**config.mk**
```make
export PLATFORM = asap7
export DESIGN_NAME = mem_stage
export DESIGN_NICKNAME = d
export VERILOG_FILES = /design/src/rtl/mem_stage_pkg.sv /design/src/rtl/mem_stage_lane_align.sv /design/src/rtl/mem_stage.sv
export SDC_FILE = /design/constraint.sdc
export NUM_CORES = 1
export LEC_CHECK = 0
export BUFFER_PORTS_ARGS = -buffer_cell BUFx2_ASAP7_75t_R
export CAP_MARGIN = 10
export CORE_AREA = 1 1 19 13.8
export CORNER = TC
export DETAILED_ROUTE_END_ITERATION = 12
export DIE_AREA = 0 0 20 14.8
export GPL_ROUTABILITY_DRIVEN = 0
export MAX_ROUTING_LAYER = M5
export PLACE_DENSITY = 0.61
export SKIP_LAST_GASP = 1
export SYNTH_ARGS = -nofsm -noshare
export SYNTH_HDL_FRONTEND = slang
export SYNTH_SLANG_ARGS = --single-unit
```
**constraint.sdc**
```tcl
# times in ps, capacitances in fF
create_clock -name m_i_clk -period 1000 [get_ports m_i_clk]
set_input_delay 100 -clock m_i_clk [delete_from_list [all_inputs] [get_ports m_i_clk]]
set_output_delay 100 -clock m_i_clk [all_outputs]
set_load 10 [all_outputs]
```
**src/rtl/mem_stage_pkg.sv**
```systemverilog
// Shared definitions for the memory-access stage: size encodings, lane
// geometry, FSM state type and lane/alignment helper functions.
package mem_stage_pkg;

  localparam int MEM_DWIDTH = 32;
  localparam int MEM_AWIDTH = 32;
  localparam int MEM_LANES  = 4;

  localparam logic [1:0] SIZE_B = 2'b00;
  localparam logic [1:0] SIZE_H = 2'b01;
  localparam logic [1:0] SIZE_W = 2'b10;
  localparam logic [1:0] SIZE_X = 2'b11;

  typedef enum logic [0:0] {
    ST_IDLE   = 1'b0,
    ST_ACCESS = 1'b1
  } mem_state_t;

  // True when the access size is legal and the low address bits fit it.
  function automatic logic size_aligned(input logic [1:0] size, input logic [1:0] lo);
    logic ok;
    case (size)
      SIZE_B:  ok = 1'b1;
      SIZE_H:  ok = (lo[0] == 1'b0);
      SIZE_W:  ok = (lo == 2'b00);
      default: ok = 1'b0;
    endcase
    return ok;
  endfunction

  // Little-endian byte enables for an access of the given size/offset.
  function automatic logic [MEM_LANES-1:0] lane_be(input logic [1:0] size, input logic [1:0] lo);
    logic [MEM_LANES-1:0] be;
    case (size)
      SIZE_B:  be = 4'b0001 << lo;
      SIZE_H:  be = 4'b0011 << {lo[1], 1'b0};
      SIZE_W:  be = 4'b1111;
      default: be = 4'b0000;
    endcase
    return be;
  endfunction

endpackage

```
**src/rtl/mem_stage_lane_align.sv**
```systemverilog
// Combinational lane steering. With LOAD=0 it replicates store data across
// the byte lanes; with LOAD=1 it extracts a lane from read data and extends it.
module mem_lane_align
  import mem_stage_pkg::*;
#(
  parameter bit LOAD = 1'b0
) (
  input  logic [MEM_DWIDTH-1:0] data_in,
  input  logic [1:0]            addr_lo,
  input  logic [1:0]            size,
  input  logic                  is_unsigned,
  output logic [MEM_DWIDTH-1:0] data_out
);

  logic [MEM_DWIDTH-1:0] store_val;
  logic [MEM_DWIDTH-1:0] shifted;
  logic [MEM_DWIDTH-1:0] load_val;

  // Store path: replicate the low byte/half so any lane selected by be sees it.
  always_comb begin
    store_val = data_in;
    case (size)
      SIZE_B:  store_val = {4{data_in[7:0]}};
      SIZE_H:  store_val = {2{data_in[15:0]}};
      SIZE_W:  store_val = data_in;
      default: store_val = data_in;
    endcase
  end

  // Load path: bring the addressed lane down to bit 0, then sign/zero extend.
  always_comb begin
    shifted  = data_in >> {addr_lo, 3'b000};
    load_val = shifted;
    case (size)
      SIZE_B: begin
        if (is_unsigned) load_val = {24'h000000, shifted[7:0]};
        else             load_val = {{24{shifted[7]}}, shifted[7:0]};
      end
      SIZE_H: begin
        if (is_unsigned) load_val = {16'h0000, shifted[15:0]};
        else             load_val = {{16{shifted[15]}}, shifted[15:0]};
      end
      SIZE_W:  load_val = shifted;
      default: load_val = shifted;
    endcase
  end

  assign data_out = LOAD ? load_val : store_val;

endmodule

```
**src/rtl/mem_stage.sv**
```systemverilog
// Memory-access stage: issues aligned load/store requests on a req/ack port,
// aligns and extends data, and presents a one-cycle registered writeback.
module mem_stage
  import mem_stage_pkg::*;
#(
  parameter int DWIDTH = 32,
  parameter int AWIDTH = 32,
  parameter int RWIDTH = 5
) (
  input  logic              m_i_clk,
  input  logic              m_i_rst,
  input  logic              m_i_valid,
  output logic              m_o_ready,
  input  logic              m_i_flush,
  input  logic [DWIDTH-1:0] m_i_alu_value,
  input  logic [DWIDTH-1:0] m_i_data_rt,
  input  logic [RWIDTH-1:0] m_i_rd,
  input  logic              m_i_reg_write,
  input  logic              m_i_mem_read,
  input  logic              m_i_mem_write,
  input  logic [1:0]        m_i_size,
  input  logic              m_i_unsigned,
  output logic              m_o_req,
  output logic              m_o_we,
  output logic [AWIDTH-1:0] m_o_addr,
  output logic [DWIDTH-1:0] m_o_wdata,
  output logic [3:0]        m_o_be,
  input  logic              m_i_ack,
  input  logic [DWIDTH-1:0] m_i_rdata,
  output logic              m_o_valid,
  output logic [DWIDTH-1:0] m_o_value,
  output logic [RWIDTH-1:0] m_o_rd,
  output logic              m_o_reg_write,
  output logic              m_o_misalign
);

  mem_state_t        state;
  logic [1:0]        addr_lo;
  logic [1:0]        size_q;
  logic              unsigned_q;
  logic [RWIDTH-1:0] rd_q;
  logic              reg_write_q;

  logic              accept;
  logic              is_mem;
  logic              aligned;
  logic [DWIDTH-1:0] store_lanes;
  logic [DWIDTH-1:0] load_value;

  assign m_o_ready = (state == ST_IDLE);
  assign accept    = (state == ST_IDLE) && m_i_valid && !m_i_flush;
  assign is_mem    = m_i_mem_read || m_i_mem_write;
  assign aligned   = size_aligned(m_i_size, m_i_alu_value[1:0]);

  mem_lane_align #(.LOAD(1'b0)) u_store_align (
    .data_in     (m_i_data_rt),
    .addr_lo     (m_i_alu_value[1:0]),
    .size        (m_i_size),
    .is_unsigned (m_i_unsigned),
    .data_out    (store_lanes)
  );

  mem_lane_align #(.LOAD(1'b1)) u_load_align (
    .data_in     (m_i_rdata),
    .addr_lo     (addr_lo),
    .size        (size_q),
    .is_unsigned (unsigned_q),
    .data_out    (load_value)
  );

  // Stage FSM: accepts instructions in IDLE, holds the request in ACCESS until ack.
  always_ff @(posedge m_i_clk or posedge m_i_rst) begin
    if (m_i_rst) begin
      state         <= ST_IDLE;
      addr_lo       <= 2'b00;
      size_q        <= 2'b00;
      unsigned_q    <= 1'b0;
      rd_q          <= '0;
      reg_write_q   <= 1'b0;
      m_o_req       <= 1'b0;
      m_o_we        <= 1'b0;
      m_o_addr      <= '0;
      m_o_wdata     <= '0;
      m_o_be        <= 4'b0000;
      m_o_valid     <= 1'b0;
      m_o_value     <= '0;
      m_o_rd        <= '0;
      m_o_reg_write <= 1'b0;
      m_o_misalign  <= 1'b0;
    end else begin
      // Writeback outputs are pulses; they fall back to zero unless set below.
      m_o_valid     <= 1'b0;
      m_o_value     <= '0;
      m_o_rd        <= '0;
      m_o_reg_write <= 1'b0;
      m_o_misalign  <= 1'b0;
      case (state)
        ST_IDLE: begin
          if (accept) begin
            if (!is_mem) begin
              m_o_valid     <= 1'b1;
              m_o_value     <= m_i_alu_value;
              m_o_rd        <= m_i_rd;
              m_o_reg_write <= m_i_reg_write;
            end else if (!aligned) begin
              m_o_misalign <= 1'b1;
            end else begin
              state       <= ST_ACCESS;
              addr_lo     <= m_i_alu_value[1:0];
              size_q      <= m_i_size;
              unsigned_q  <= m_i_unsigned;
              rd_q        <= m_i_rd;
              reg_write_q <= m_i_reg_write;
              m_o_req     <= 1'b1;
              m_o_we      <= m_i_mem_write;
              m_o_addr    <= {m_i_alu_value[AWIDTH-1:2], 2'b00};
              m_o_wdata   <= store_lanes;
              m_o_be      <= lane_be(m_i_size, m_i_alu_value[1:0]);
            end
          end else begin
            state <= ST_IDLE;
          end
        end
        ST_ACCESS: begin
          if (m_i_ack) begin
            state     <= ST_IDLE;
            m_o_req   <= 1'b0;
            m_o_we    <= 1'b0;
            m_o_addr  <= '0;
            m_o_wdata <= '0;
            m_o_be    <= 4'b0000;
            m_o_valid <= 1'b1;
            m_o_rd    <= rd_q;
            if (m_o_we) begin
              m_o_reg_write <= 1'b0;
            end else begin
              m_o_value     <= load_value;
              m_o_reg_write <= reg_write_q;
            end
          end else begin
            state <= ST_ACCESS;
          end
        end
        default: begin
          state   <= ST_IDLE;
          m_o_req <= 1'b0;
        end
      endcase
    end
  end

endmodule

```
# Word-level counts from Yosys, hierarchy flattened
# Index checks and enable logic that the tools add are counted.
# W data, S select, Z words.
word_totals:
  reg_bits: 122
  in_bits: 112
classes:
  n_shift: 3
  eq_ne: 7
  bitwise_logic: 2
  reduce_logical: 9
  muxes: 56
ops:
  columns: ["operator", "n"]
  rows:
  - ["$mux W32", 13]
  - ["$pmux W32 S2", 5]
  - ["$shr A32 B5 Y32", 1]
  - ["$mux W1", 22]
  - ["$mux W4", 4]
  - ["$mux W5", 3]
  - ["$pmux W4 S3", 1]
  - ["$pmux W1 S2", 5]
  - ["$pmux W5 S2", 1]
  - ["$pmux W4 S2", 1]
  - ["$reduce_and A4 Y1", 2]
  - ["$logic_not A2 Y1", 3]
  - ["$ne A2 B1 Y1 const B", 3]
  - ["$eq A2 B1 Y1 const B", 2]
  - ["$shl A1 B2 Y4 const A", 1]
  - ["$shl A2 B2 Y4 const A", 1]
  - ["$pmux W1 S3", 1]
  - ["$eq A2 B2 Y1 const B", 1]
  - ["$logic_and A1 B1 Y1", 2]
  - ["$ne A2 B2 Y1 const B", 1]
  - ["$not A1 Y1", 2]
  - ["$logic_not A1 Y1", 1]
  - ["$logic_or A1 B1 Y1", 1]

# Depth between registers and ports, before layout
# Gate-level depths: netlist of the first run.
depth:
  word_depth: 6
  depth_mapped: 8

# Hierarchy
# A second synthesis of the first run with hierarchy kept.
hier_totals:
  hier_cells: 741
  hier_area_um2: 100.412
by_module_without_submodules:
  columns: ["module", "n_inst", "area_per_inst_um2", "cells_per_inst"]
  rows:
  - ["mem_stage", 1, 80.059, 512]
  - ["mem_lane_align (u_load_align)", 1, 13.020, 148]
  - ["mem_lane_align (u_store_align)", 1, 7.334, 81]

# Worst setup path before layout of the first run
# No wires, ideal clock.
synth_path:
  kind: "register to register"
  from: "reg state"
  to: "reg m_o_value[24]"
  path_stages_with_launch: 7
  setup_time_ps: 21.3
  arrival_ps: 293.6
  period_less_slack_ps: 314.8
  path_buffers: 1
  required_ps: 978.7
  setup_slack_ps: 685.2
  cell_sequence: "DFFASRHQNx1 > INVx1 > AND3x1 > BUFx3 > AND3x2 > AND2x2 > AO221x1"
synth_via:
  elab_chain_cells: 5
synth_rtl:
  columns: ["item", "line_no", "rtl"]
  rows:
  - ["start: declaration", "mem_stage.sv:37", "mem_state_t state;"]
  - ["start signal: assignment", "mem_stage.sv:74", "state <= ST_IDLE;"]
  - ["start signal: assignment", "mem_stage.sv:108", "state <= ST_ACCESS;"]
  - ["start signal: assignment", "mem_stage.sv:121", "state <= ST_IDLE;"]
  - ["$not A1 Y1 (no source line)", null, null]
  - ["$logic_and A1 B1 Y1 (2 in series)", "mem_stage.sv:51", "assign accept = (state == ST_IDLE) && m_i_valid && !m_i_flush;"]
  - ["$mux W32", "mem_stage.sv:99", "if (accept) begin"]
  - ["$pmux W32 S2 (*)", "mem_stage.sv:97", "case (state)"]
  - ["end signal: assignment", "mem_stage.sv:102", "m_o_value <= m_i_alu_value;"]
  - ["end signal: assignment", "mem_stage.sv:137", "m_o_value <= load_value;"]
  - ["end: declaration", "mem_stage.sv:31", "output logic [DWIDTH-1:0] m_o_value,"]
# Mark *: on every way between the ends. The rest lies on a longest branch, timed or not.
# A chain may end at the register's enable or synchronous reset.

# Final worst setup path of the first run
layout_path:
  from: "reg state"
  to: "reg m_o_wdata[29]"
layout_via:
  elab_chain_cells: 5
layout_rtl:
  columns: ["item", "line_no", "rtl"]
  rows:
  - ["$not A1 Y1 (no source line)", null, null]
  - ["$logic_and A1 B1 Y1 (2 in series)", "mem_stage.sv:51", null]
  - ["$ne A2 B1 Y1 (no source line)", null, null]
  - ["$reduce_and A4 Y1 (no source line)", null, null]
  - ["end signal: assignment", "mem_stage.sv:117", "m_o_wdata <= store_lanes;"]
  - ["end: declaration", "mem_stage.sv:26", "output logic [DWIDTH-1:0] m_o_wdata,"]
# Several ways; a longest one is shown, not always the timed one.

==> metrics.md, run 1 <==
| Metric | Value |
|---|---|
| Synth-to-layout area growth | `28.3%` |
| Switching share of total power | `0.400` |
| Leakage power | `80.0 nW` |
| CTS tree | `done` |
| Chain of cells forming the critical path | `INVx1, OR4x1, NOR2x2, BUFx3, OA211x2, AO21x1` |
| Count of final max-slew check failures | `0` |
| Wire length of the first global-routing pass | `3.52 mm` |
| Fin Setup TNS | `0 ps` |
| Post-CTS repair timing setup buffer count | `0` |
| FF-to-FF path depth | `6` |
| Req. time, crit path | `roughly 1100 ps` |
| Synthesized instance count | `between 600 and 700` |
| Combined global-route utilization of all metal layers | `0.126` |
| Final core utilization | `0.502` |
| DRC violation count after routing | `0` |
| Effective utilization at floorplan | `0.391` |
| RSZ-0062 raised after global routing | `false` |
| Count of antenna-violating nets left after detailed routing | `0` |
| Tightest Pin Transition | `approximately 280 ps` |
| Slowest Stage Delay on Critical Path | `78 ps` |
| Final Critical Period | `380 ps` |
| Flop pwr share | `0.290` |
| Number of endpoints failing setup at the final stage | `0` |
| Count of input and output buffers | `220` |
| Post-synth ARST share | `1.00` |
| Worst setup path category | `reg -> reg` |
| Overall die area | `296 um2` |
| Largest fanout of any net on the critical path | `78` |
| DRT Pass-1 Iters | `4` |
| Share of power burned in combinational logic | `0.392` |
| Die extent in x | `about 20 um` |
| Violation count after the first detailed-routing iteration | `213` |
| Path class of the lowest-slack min-delay path | `in -> reg` |
| Share of post-route cells with drive strength above 1 | `0.427` |
| Power consumption | `0.000491 W` |
| Deepest clock path buffer count | `2` |
| Fraction of the yosys area taken by sequential cells | `0.511` |
| Maximum Capacitance Violations | `0` |
| Cell family with most CP delay | `compound AO/OA/AOI/OAI gates` |
| Worst path bufs/invs | `2` |
| Total length of routed wires | `~2.4 mm` |
| Register bit total from synthesis | `120` |
| Num CTS Buffers | `17` |
| Top flip-flop cell by instance count after synthesis | `DFFASRHQNx1` |
| Number of antenna diodes | `0` |
| Crit. path cell count | `6` |
| Worst Clk Skew | `approximately 5 ps` |
| HPWL Detailed | `1.75 mm` |
| Cell with the biggest individual delay on the critical path | `BUFx3` |
| Top layer in use | `M5` |
| Global route overflow | `0` |
| M4 wire length | `around 250 um` |
| Part of the power in the clock network | `0.318` |
| Final period utilization | `0.380` |
| Average wire per cell in the routed design | `2.29 um` |
| Vias in the first global route | `6383` |
| Startpoint types | `flop` |
| CTS H-tree lvls | `4` |
| Kind of capture point of the worst setup path | `flop` |
| Peak supply drop | `around 1.2 mV` |
| Worst path arrival time | `455 ps` |
| Synth unique cells | `29` |
| Number of nets in the layout | `1041` |
| Max-slew headroom at the worst pin | `0.123` |
| Switching component of the power | `0.000196 W` |
| Clk slew on worst S/H paths | `between 10 and 15 ps` |
| Mean instance size in the synthesized netlist | `0.146 um2` |
| Latest clock arrival within the worst-skew pair | `around 83 ps` |
| Root buf cell | `BUFx4` |
| Number of rows created at floorplan | `47` |
| # clock sinks | `120` |
| Power density normalized to cell area | `4300 nW/um2` |
| Yosys warning total | `1` |
| Via-to-Cell Ratio | `6.87` |
| Routed length on M3 | `952 um` |
| WHS Path Cells | `2` |
| I/O pin total | `223` |
| Area of the mapped netlist | `89.0 um2` |
| Max Freq | `2.63 GHz` |
| Vertical die dimension | `~15 um` |
| Vias post-DR | `7100` |
| Core region area | `228 um2` |
| Final Hold Vio Count | `0` |
| Internal power summed over all cells | `0.000294 W` |
| Run status | `finished clean` |
| Count of cells resized by post-cts repair | `0` |
| M2 layer wirelength in the final routing | `roughly 1.0 mm` |
| Largest net degree at the start of global routing | `79` |
| Hold bufs inserted after CTS | `0` |
## metrics by stage
step	worst slack (ps)	hold slack, ps	cell area [um2]	std cells
after floorplan	578	54.8	94.2	729
after global placement	558	56.7	109	1004
after detailed placement	554	57.0	109	1004
after CTS	624	26.3	114	1034
after global routing	606	23.5	114	1034
final	620	29.1	114	1034
## cell usage in the layout (no fill, tap or decap)
cell type	Yosys	final
INVx3	1	5
AND5x2	1	1
AO211x2	2	2
BUFx10	0	20
AO22x2	45	45
NAND2x1	10	10
OA211x2	18	18
NOR2x1	1	1
AO22x1	13	13
AO21x1	74	74
OAI21x1	2	2
AND3x2	1	1
AND2x2	37	37
BUFx8	0	2
AND3x1	11	11
INVx1	137	136
OA21x2	20	20
BUFx3	11	3
OR3x1	12	12
TIELOx1	1	2
NOR2x2	3	3
OR2x2	18	18
AO221x1	16	16
OR4x1	1	1
BUFx4	0	1
AO32x1	21	21
DFFASRHQNx1	120	120
BUFx2	24	222
TIEHIx1	1	120
INVx2	1	1
INVx4	0	2
## layer usage
layer | track usage | up-vias
M1 | - | 2563
M2 | 0.255 | 3877
M3 | 0.158 | 531
M4 | 0.0346 | 129
M5 | 0.0327 | 0
M6 | - | 0
M7 | - | -
## final timing paths
kind / end / slack (ps) / start
max: m_o_wdata[29] / 620 / state
min: state / 29 / m_i_ack
max reg2reg: m_o_wdata[29] / 620 / state
min reg2reg: m_o_be[0] / 57 / m_o_be[0]
max in group asynchronous: m_o_addr[29] / 749 / m_i_rst
min in group asynchronous: m_o_wdata[5] / 44 / m_i_rst
## flip-flops by register name (all words and copies together) (netlist names), 2 cells and up
signal and count:
m_o_be 4, rd_q 5, m_o_addr 30, size_q 2, addr_lo 2, m_o_wdata 32, m_o_value 32, m_o_rd 5
## worst register-to-register path, delay by kind of cell (launching register included)
family | cells | stage delay (ps)
AOI/OAI and AO/OA | 2 | 114
and+or+nand+nor | 2 | 84
DFF | 1 | 72
buffers and inverters | 2 | 102
## layout make-up
| cell class | instances | area (um2) |
|---|---|---|
| fillers | 1200 | 113 |
| multi-input cells | 306 | 33.1 |
| repair buffers | 223 | 16.3 |
| inverters | 139 | 6.15 |
| flip-flops and latches | 120 | 45.5 |
| well taps | 94 | 2.74 |
| clock buffers | 25 | 4.68 |
| tie cells | 122 | 5.34 |
| clock inverters | 5 | 0.394 |
## cells by family after synthesis
logic type	Yosys count	share of synthesized area
and+or+nand+nor	95	0.0980
DFF	120	0.511
other	2	0.000983
buffers and inverters	181	0.116
AOI/OAI and AO/OA	211	0.274
## power groups by stage
stage	Combinational (W)	Sequential, W	Clock [W]
floorplan	0.000160	0.000142	0
global placement	0.000192	0.000144	0
detailed placement	0.000192	0.000144	0
CTS	0.000193	0.000142	0.000157
global route	0.000199	0.000143	0.000161
finish	0.000192	0.000142	0.000156
## synthesized netlist by cell type (2+ instances only)
master / instances / area (um2)
OR2x2: 18 / 1.57
AND3x1: 11 / 0.962
NOR2x2: 3 / 0.437
AO22x1: 13 / 1.71
INVx1: 137 / 5.99
AND2x2: 37 / 3.24
OA211x2: 18 / 2.10
BUFx3: 11 / 0.962
DFFASRHQNx1: 120 / 45.5
AO21x1: 74 / 6.47
NAND2x1: 10 / 0.875
AO32x1: 21 / 2.45
OR3x1: 12 / 1.05
BUFx6f: 3 / 0.437
BUFx12f: 4 / 1.05
AO211x2: 2 / 0.467
OAI21x1: 2 / 0.233
OA21x2: 20 / 2.04
AO22x2: 45 / 6.56
BUFx2: 24 / 1.75
AO221x1: 16 / 2.33
No activity file was read; power rests on OpenSTA's default activity.
==> run 2: changes to the inputs <==
==> constraint.sdc (replaced) <==
# times in ps, capacitances in fF
create_clock -name m_i_clk -period 355 [get_ports m_i_clk]
set_input_delay 35.5 -clock m_i_clk [delete_from_list [all_inputs] [get_ports m_i_clk]]
set_output_delay 35.5 -clock m_i_clk [all_outputs]
set_load 10 [all_outputs]
==> run 2 against run 1 <==
Effect of this change:
- core utilization is 4.8 points higher
- critical path depth is 1 lower
- clock skew is 0.59 ps lower
- wire length is 4.6% higher
- non-clock buffer count is 145 higher
- die area stayed put
- via count is 10% higher
==> metrics.md, run 2 (synthesis gave the netlist of run 1 again) <==
| Metric | Value |
|---|---|
| Run status | `finished clean` |
| CTS H-tree lvls | `4 (unchanged)` |
| Worst path arrival time | `388 ps (-68 ps)` |
| Count of final max-slew check failures | `0 (unchanged)` |
| Count of antenna-violating nets left after detailed routing | `0 (unchanged)` |
| Post-CTS repair timing setup buffer count | `0 (unchanged)` |
| Fin Setup TNS | `0 ps (unchanged)` |
| CTS tree | `done` |
| Slowest Stage Delay on Critical Path | `69 ps (-9 ps)` |
| Global route overflow | `0 (unchanged)` |
| Vias post-DR | `7834 (+10%)` |
| Worst setup path category | `reg -> reg` |
| Die extent in x | `20 um (unchanged)` |
| I/O pin total | `223 (unchanged)` |
| Final core utilization | `0.549 (+0.0476)` |
| Req. time, crit path | `418 ps (-657 ps)` |
| Commonest cells after routing, fill and taps aside | `BUFx2 (358), INVx1 (136), DFFASRHQNx1 (120), TIEHIx1 (120), AO21x1 (74)` |
| Maximum Capacitance Violations | `0 (unchanged)` |
| Overall die area | `296 um2 (unchanged)` |
| DRC violation count after routing | `0 (unchanged)` |
| Share of post-route cells with drive strength above 1 | `0.504 (+0.0771)` |
| Final Critical Period | `325 ps (-55.2 ps)` |
| Hold bufs inserted after CTS | `121 (+121)` |
| Peak supply drop | `3.13 mV (+150%)` |
| Chain of cells forming the critical path | `INVx1, AND2x2, NOR2x2, BUFx6f, AO22x2` |
| Number of rows created at floorplan | `47 (unchanged)` |
| Power consumption | `0.00140 W (+190%)` |
| Combined global-route utilization of all metal layers | `0.132 (+0.00542)` |
| Number of filler instances in the final layout | `1280 (+6.7%)` |
| Power density normalized to cell area | `11200 nW/um2 (+160%)` |
| Core region area | `228 um2 (unchanged)` |
| Cell Area, Placed | `110 um2 (+1.0%)` |
| Number of nets in the layout | `1186 (+14%)` |
| Cell with the biggest individual delay on the critical path | `DFFASRHQNx1` |
| Max Freq | `3.08 GHz (+17%)` |
| Violation count after the first detailed-routing iteration | `189 (-11%)` |
| HPWL Detailed | `1.79 mm (+2.1%)` |
| Num CTS Buffers | `17 (unchanged)` |
| Regs by FF count | `m_o_value x32, m_o_wdata x32, m_o_addr x30` |
| Worst Hold Slack | `2.68 ps (-26.4 ps)` |
| Synth-to-layout area growth | `40.5%` |
| # clock sinks | `120 (unchanged)` |
| Tightest Pin Transition | `166 ps (-115 ps)` |
| Max-slew headroom at the worst pin | `0.482 (+0.359)` |
| Kind of capture point of the worst setup path | `flop` |
| Via-to-Cell Ratio | `6.64 (-3.3%)` |
| Vertical die dimension | `14.8 um (unchanged)` |
| Final period utilization | `0.915 (+0.535)` |
| Final Hold Vio Count | `0 (unchanged)` |
| Clk slew on worst S/H paths | `14 ps (about the same)` |
| Cell family with most CP delay | `simple AND/OR/NAND/NOR gates` |
| Count of cells resized by post-cts repair | `0 (unchanged)` |
| Number of endpoints failing setup at the final stage | `0 (unchanged)` |
| Worst Clk Skew | `4.50 ps (-0.591 ps)` |
| Effective utilization at floorplan | `0.391 (unchanged)` |
| Wire length of the first global-routing pass | `3.74 mm (+6.2%)` |
| Most frequent standard cell in the layout excluding fill and tap cells | `BUFx2` |
| Worst path bufs/invs | `2 (unchanged)` |
| RSZ-0062 raised after global routing | `false` |
| Vias in the first global route | `6954 (+8.9%)` |
| Leakage power | `91.0 nW (+14%)` |
| Fin area | `125 um2 (+9.5%)` |
| Total length of routed wires | `2.48 mm (+4.6%)` |
| Largest fanout of any net on the critical path | `40 (-49%)` |
| Count of input and output buffers | `220 (unchanged)` |
| Latest clock arrival within the worst-skew pair | `82 ps (about the same)` |
| Number of antenna diodes | `0 (unchanged)` |
| Largest net degree at the start of global routing | `79 (unchanged)` |
| Root buf cell | `BUFx4` |
| DRT Pass-1 Iters | `4 (unchanged)` |
| Deepest clock path buffer count | `2 (unchanged)` |
| Startpoint types | `flop` |
| Average wire per cell in the routed design | `2.10 um (-8.4%)` |
| Path class of the lowest-slack min-delay path | `in -> reg` |
run 2: cell type report:
cell class | count | area (um2) | area share
clock buffers | 25 | 4.49 | 0.0359
well taps | 94 | 2.74 | 0.0219
tie cells | 122 | 5.34 | 0.0427
clock inverters | 6 | 0.467 | 0.00373
repair buffers | 368 | 27.3 | 0.218
inverters | 139 | 6.15 | 0.0492
multi-input cells | 306 | 33.1 | 0.265
flip-flops and latches | 120 | 45.5 | 0.364
run 2: path summary, 6_finish.rpt:
kind,start,endpoint,slack (ps),cells past startpoint
setup reg to reg,state,m_o_be[2],30,5
hold / removal,m_i_alu_value[1],m_o_value[1],3,3
max in group asynchronous,m_i_rst,m_o_addr[24],225,5
setup / recovery,state,m_o_be[2],30,5
min in group asynchronous,m_i_rst,m_o_addr[29],13,4
hold reg to reg,m_o_be[0],m_o_be[0],60,1
run 2: metal layers:
layer	vias to the layer above	global-route usage	share of wire	wire (um)
M7	-	-	0	0
M6	0	-	0	0
M5	0	0.0368	0.053	132
M4	135	0.0338	0.13	320
M3	633	0.173	0.41	1020
M2	4212	0.257	0.41	1010
M1	2854	-	-	-
run 2: metrics by stage:
step | std cells | setup slack [ps]
global placement | 1014 | 53.3
detailed placement | 1014 | 46.4
global route | 1180 | 32.1
finish | 1180 | 30.2
CTS | 1166 | 45.6
floorplan | 729 | 40.2
run 2: power by group:
group | internal [W] | switching [W]
logic | 0.000207 | 0.000372
clock network | 0.000260 | 0.000166
registers | 0.000371 | 0.0000235
total | 0.000839 | 0.000562
run 2: worst min-delay path: cells and delay by family:
family | cells | cell delay (ps)
buffers and inverters | 2 | 39
AOI/OAI and AO/OA | 1 | 23
==> run 3: changes to the inputs <==
--- a/config.mk
+++ b/config.mk
@@ -14,6 +14,7 @@
 export GPL_ROUTABILITY_DRIVEN = 0
 export MAX_ROUTING_LAYER = M5
 export PLACE_DENSITY = 0.61
+export RECOVER_POWER = 50
 export SKIP_LAST_GASP = 1
 export SYNTH_ARGS = -nofsm -noshare
 export SYNTH_HDL_FRONTEND = slang
==> run 3 against run 2 <==
Effect of this change:
- the run now ends with max-slew violations unresolved
- flip-flop and latch count unchanged
- hold slack better by 0.091 ps
- sequential share of layout area is 0.051 points higher
- critical path type unchanged
- critical endpoint unchanged
- highest routed layer unchanged
==> metrics.md, run 3 (synthesis gave the netlist of run 1 again) <==
| Metric | Value |
|---|---|
| Switching share of total power | `0.401 (about the same)` |
| Storage cell area | `45.5 um2 (unchanged)` |
| Core region area | `228 um2 (unchanged)` |
| Kind of capture point of the worst setup path | `flop` |
| Final period utilization | `0.909 (-0.00559)` |
| Req. time, crit path | `418 ps (about the same)` |
| Hold path endpoint | `m_o_value[1]` |
| Count of input and output buffers | `220 (unchanged)` |
| Clk slew on worst S/H paths | `14 ps (about the same)` |
| M2 layer wirelength in the final routing | `987 um (-1.8%)` |
| Worst setup path category | `reg -> reg` |
| Largest net degree at the start of global routing | `79 (unchanged)` |
| Number of nets in the layout | `1186 (unchanged)` |
| Chain of cells forming the critical path | `INVx1, AND2x2, NOR2x2, BUFx6f, AO22x2` |
| Routed length on M3 | `1.02 mm (about the same)` |
| R2r startpoint | `state` |
| Worst path arrival time | `386 ps (-2 ps)` |
| Cell family with most CP delay | `simple AND/OR/NAND/NOR gates` |
| Wire length of the first global-routing pass | `3.74 mm (unchanged)` |
| Switching component of the power | `0.000562 W (about the same)` |
| Maximum Capacitance Violations | `0 (unchanged)` |
| Effective utilization at floorplan | `0.391 (unchanged)` |
| Overall die area | `296 um2 (unchanged)` |
| Vias post-DR | `7818 (-0.20%)` |
| Number of rows created at floorplan | `47 (unchanged)` |
| Tightest Pin Transition | `424 ps (+258 ps)` |
| Startpoint types | `flop` |
| WHS Path Cells | `3 (unchanged)` |
| Number of filler instances in the final layout | `1276 (-0.31%)` |
| Latest clock arrival within the worst-skew pair | `82 ps (about the same)` |
| Slowest Stage Delay on Critical Path | `69 ps (about the same)` |
| Violation count after the first detailed-routing iteration | `182 (-3.7%)` |
| Vias in the first global route | `6954 (unchanged)` |
| Global route overflow | `0 (unchanged)` |
| Post-CTS repair timing setup buffer count | `0 (unchanged)` |
| Startpoint of the worst hold path | `m_i_alu_value[1]` |
| Max Freq | `3.10 GHz (+0.62%)` |
| RSZ-0062 raised after global routing | `false` |
| Regs by FF count | `m_o_value x32, m_o_wdata x32, m_o_addr x30` |
| HPWL Detailed | `1.79 mm (unchanged)` |
| Multi-input combinational cell area | `33.1 um2 (unchanged)` |
| Vertical die dimension | `14.8 um (unchanged)` |
| Worst Hold Slack | `2.77 ps (+0.0914 ps)` |
| CTS H-tree lvls | `4 (unchanged)` |
| Synth-to-layout area growth | `40.3%` |
| R2R setup slack | `32 ps (+2 ps)` |
| Total length of routed wires | `2.48 mm (about the same)` |
| Max-slew headroom at the worst pin | `-0.324 (-0.805)` |
| Most frequent standard cell in the layout excluding fill and tap cells | `BUFx2` |
| Part of the power in the clock network | `0.304 (about the same)` |
| Final Critical Period | `323 ps (-1.99 ps)` |
| Internal power summed over all cells | `0.000838 W (about the same)` |
| Combined global-route utilization of all metal layers | `0.132 (unchanged)` |
| Peak supply drop | `3.13 mV (about the same)` |
| Num CTS Buffers | `17 (unchanged)` |
| Average wire per cell in the routed design | `2.10 um (about the same)` |
| Final Hold Vio Count | `0 (unchanged)` |
| FF-to-FF End | `m_o_be[2]` |
| Worst Clk Skew | `4.50 ps (-0.000310 ps)` |
| Worst path bufs/invs | `2 (unchanged)` |
| Number of endpoints failing setup at the final stage | `0 (unchanged)` |
| DRC violation count after routing | `0 (unchanged)` |
| DRT Pass-1 Iters | `4 (unchanged)` |
| Count of final max-slew check failures | `50 (+50)` |
| Share of post-route cells with drive strength above 1 | `0.503 (-0.000921)` |
| Count of antenna-violating nets left after detailed routing | `0 (unchanged)` |
| Path class of the lowest-slack min-delay path | `in -> reg` |
| Run status | `finished with violations` |
| Deepest clock path buffer count | `2 (unchanged)` |
| Number of antenna diodes | `0 (unchanged)` |
| M4 wire length | `339 um (+5.9%)` |
| Die extent in x | `20 um (unchanged)` |
| FF-to-FF path depth | `5 (unchanged)` |
| Leakage power | `90.7 nW (-0.36%)` |
| Share of power burned in combinational logic | `0.413 (about the same)` |
| CTS tree | `done` |
| Power density normalized to cell area | `11200 nW/um2 (about the same)` |
| Via-to-Cell Ratio | `6.63 (-0.20%)` |
| Root buf cell | `BUFx4` |
| I/O pin total | `223 (unchanged)` |
| Fin Setup TNS | `0 ps (unchanged)` |
| Largest fanout of any net on the critical path | `40 (unchanged)` |
| Commonest cells after routing, fill and taps aside | `BUFx2 (360), INVx1 (137), DFFASRHQNx1 (120), TIEHIx1 (120), AO21x1 (74)` |
| Violated checks | `max-slew violations` |
| Flop pwr share | `0.282 (about the same)` |
| Cell with the biggest individual delay on the critical path | `DFFASRHQNx1` |
| # clock sinks | `120 (unchanged)` |
[run 3: stage by stage]
step	utilization	setup slack [ps]	instance area, um2	instances	power (W)
2_1_floorplan	-	40.2	94.2	729	0.000848
3_3_place_gp	0.484	53.3	110	1014	0.000953
3_5_place_dp	0.484	46.4	110	1014	0.000954
4_1_cts	0.545	45.6	124	1166	0.00140
5_1_grt	0.549	22.0	125	1180	0.00144
6_report	0.549	32.2	125	1180	0.00140
[run 3: worst max-delay path by stage]
stage             from             to  cells after the start
3_5_place_dp     state  m_o_wdata[17]                      6
2_1_floorplan    state  m_o_value[24]                      6
6_report         state      m_o_be[2]                      5
5_1_grt        m_i_rst   m_o_wdata[0]                      5
3_3_place_gp     state  m_o_wdata[17]                      5
4_1_cts          state      m_o_be[2]                      6
[run 3: final cells by class]
cell class,count,share of cell area
repair buffers,368,0.217
flip-flops and latches,120,0.364
well taps,94,0.0220
multi-input cells,306,0.265
clock inverters,6,0.00374
clock buffers,25,0.0360
inverters,139,0.0491
tie cells,122,0.0427
[run 3: tightest hold or removal path: stages]
cell and delay [ps]:
BUFx2 15, BUFx2 24, AO32x1 23
[run 3: metal layers]
metal	GRT usage	part of all wire	vias to the layer above
M1	-	-	2854
M2	0.257	0.40	4179
M3	0.173	0.41	652
M4	0.0338	0.14	133
M5	0.0368	0.053	0
M6	-	0	0
M7	-	0	-
[run 3: power groups by stage]
stage                     registers (W)  logic [W]  clock network [W]
after floorplan                0.000398   0.000450                  0
after global placement         0.000400   0.000553                  0
after detailed placement       0.000401   0.000554                  0
after CTS                      0.000395   0.000578           0.000431
after global routing           0.000398   0.000600           0.000444
final                          0.000395   0.000579           0.000426
[run 3: what timing repair did]
item                                   4_1_cts  5_1_grt
hold buffers                               121       14
resized for setup                            0        0
endpoints found under the hold margin      153       19
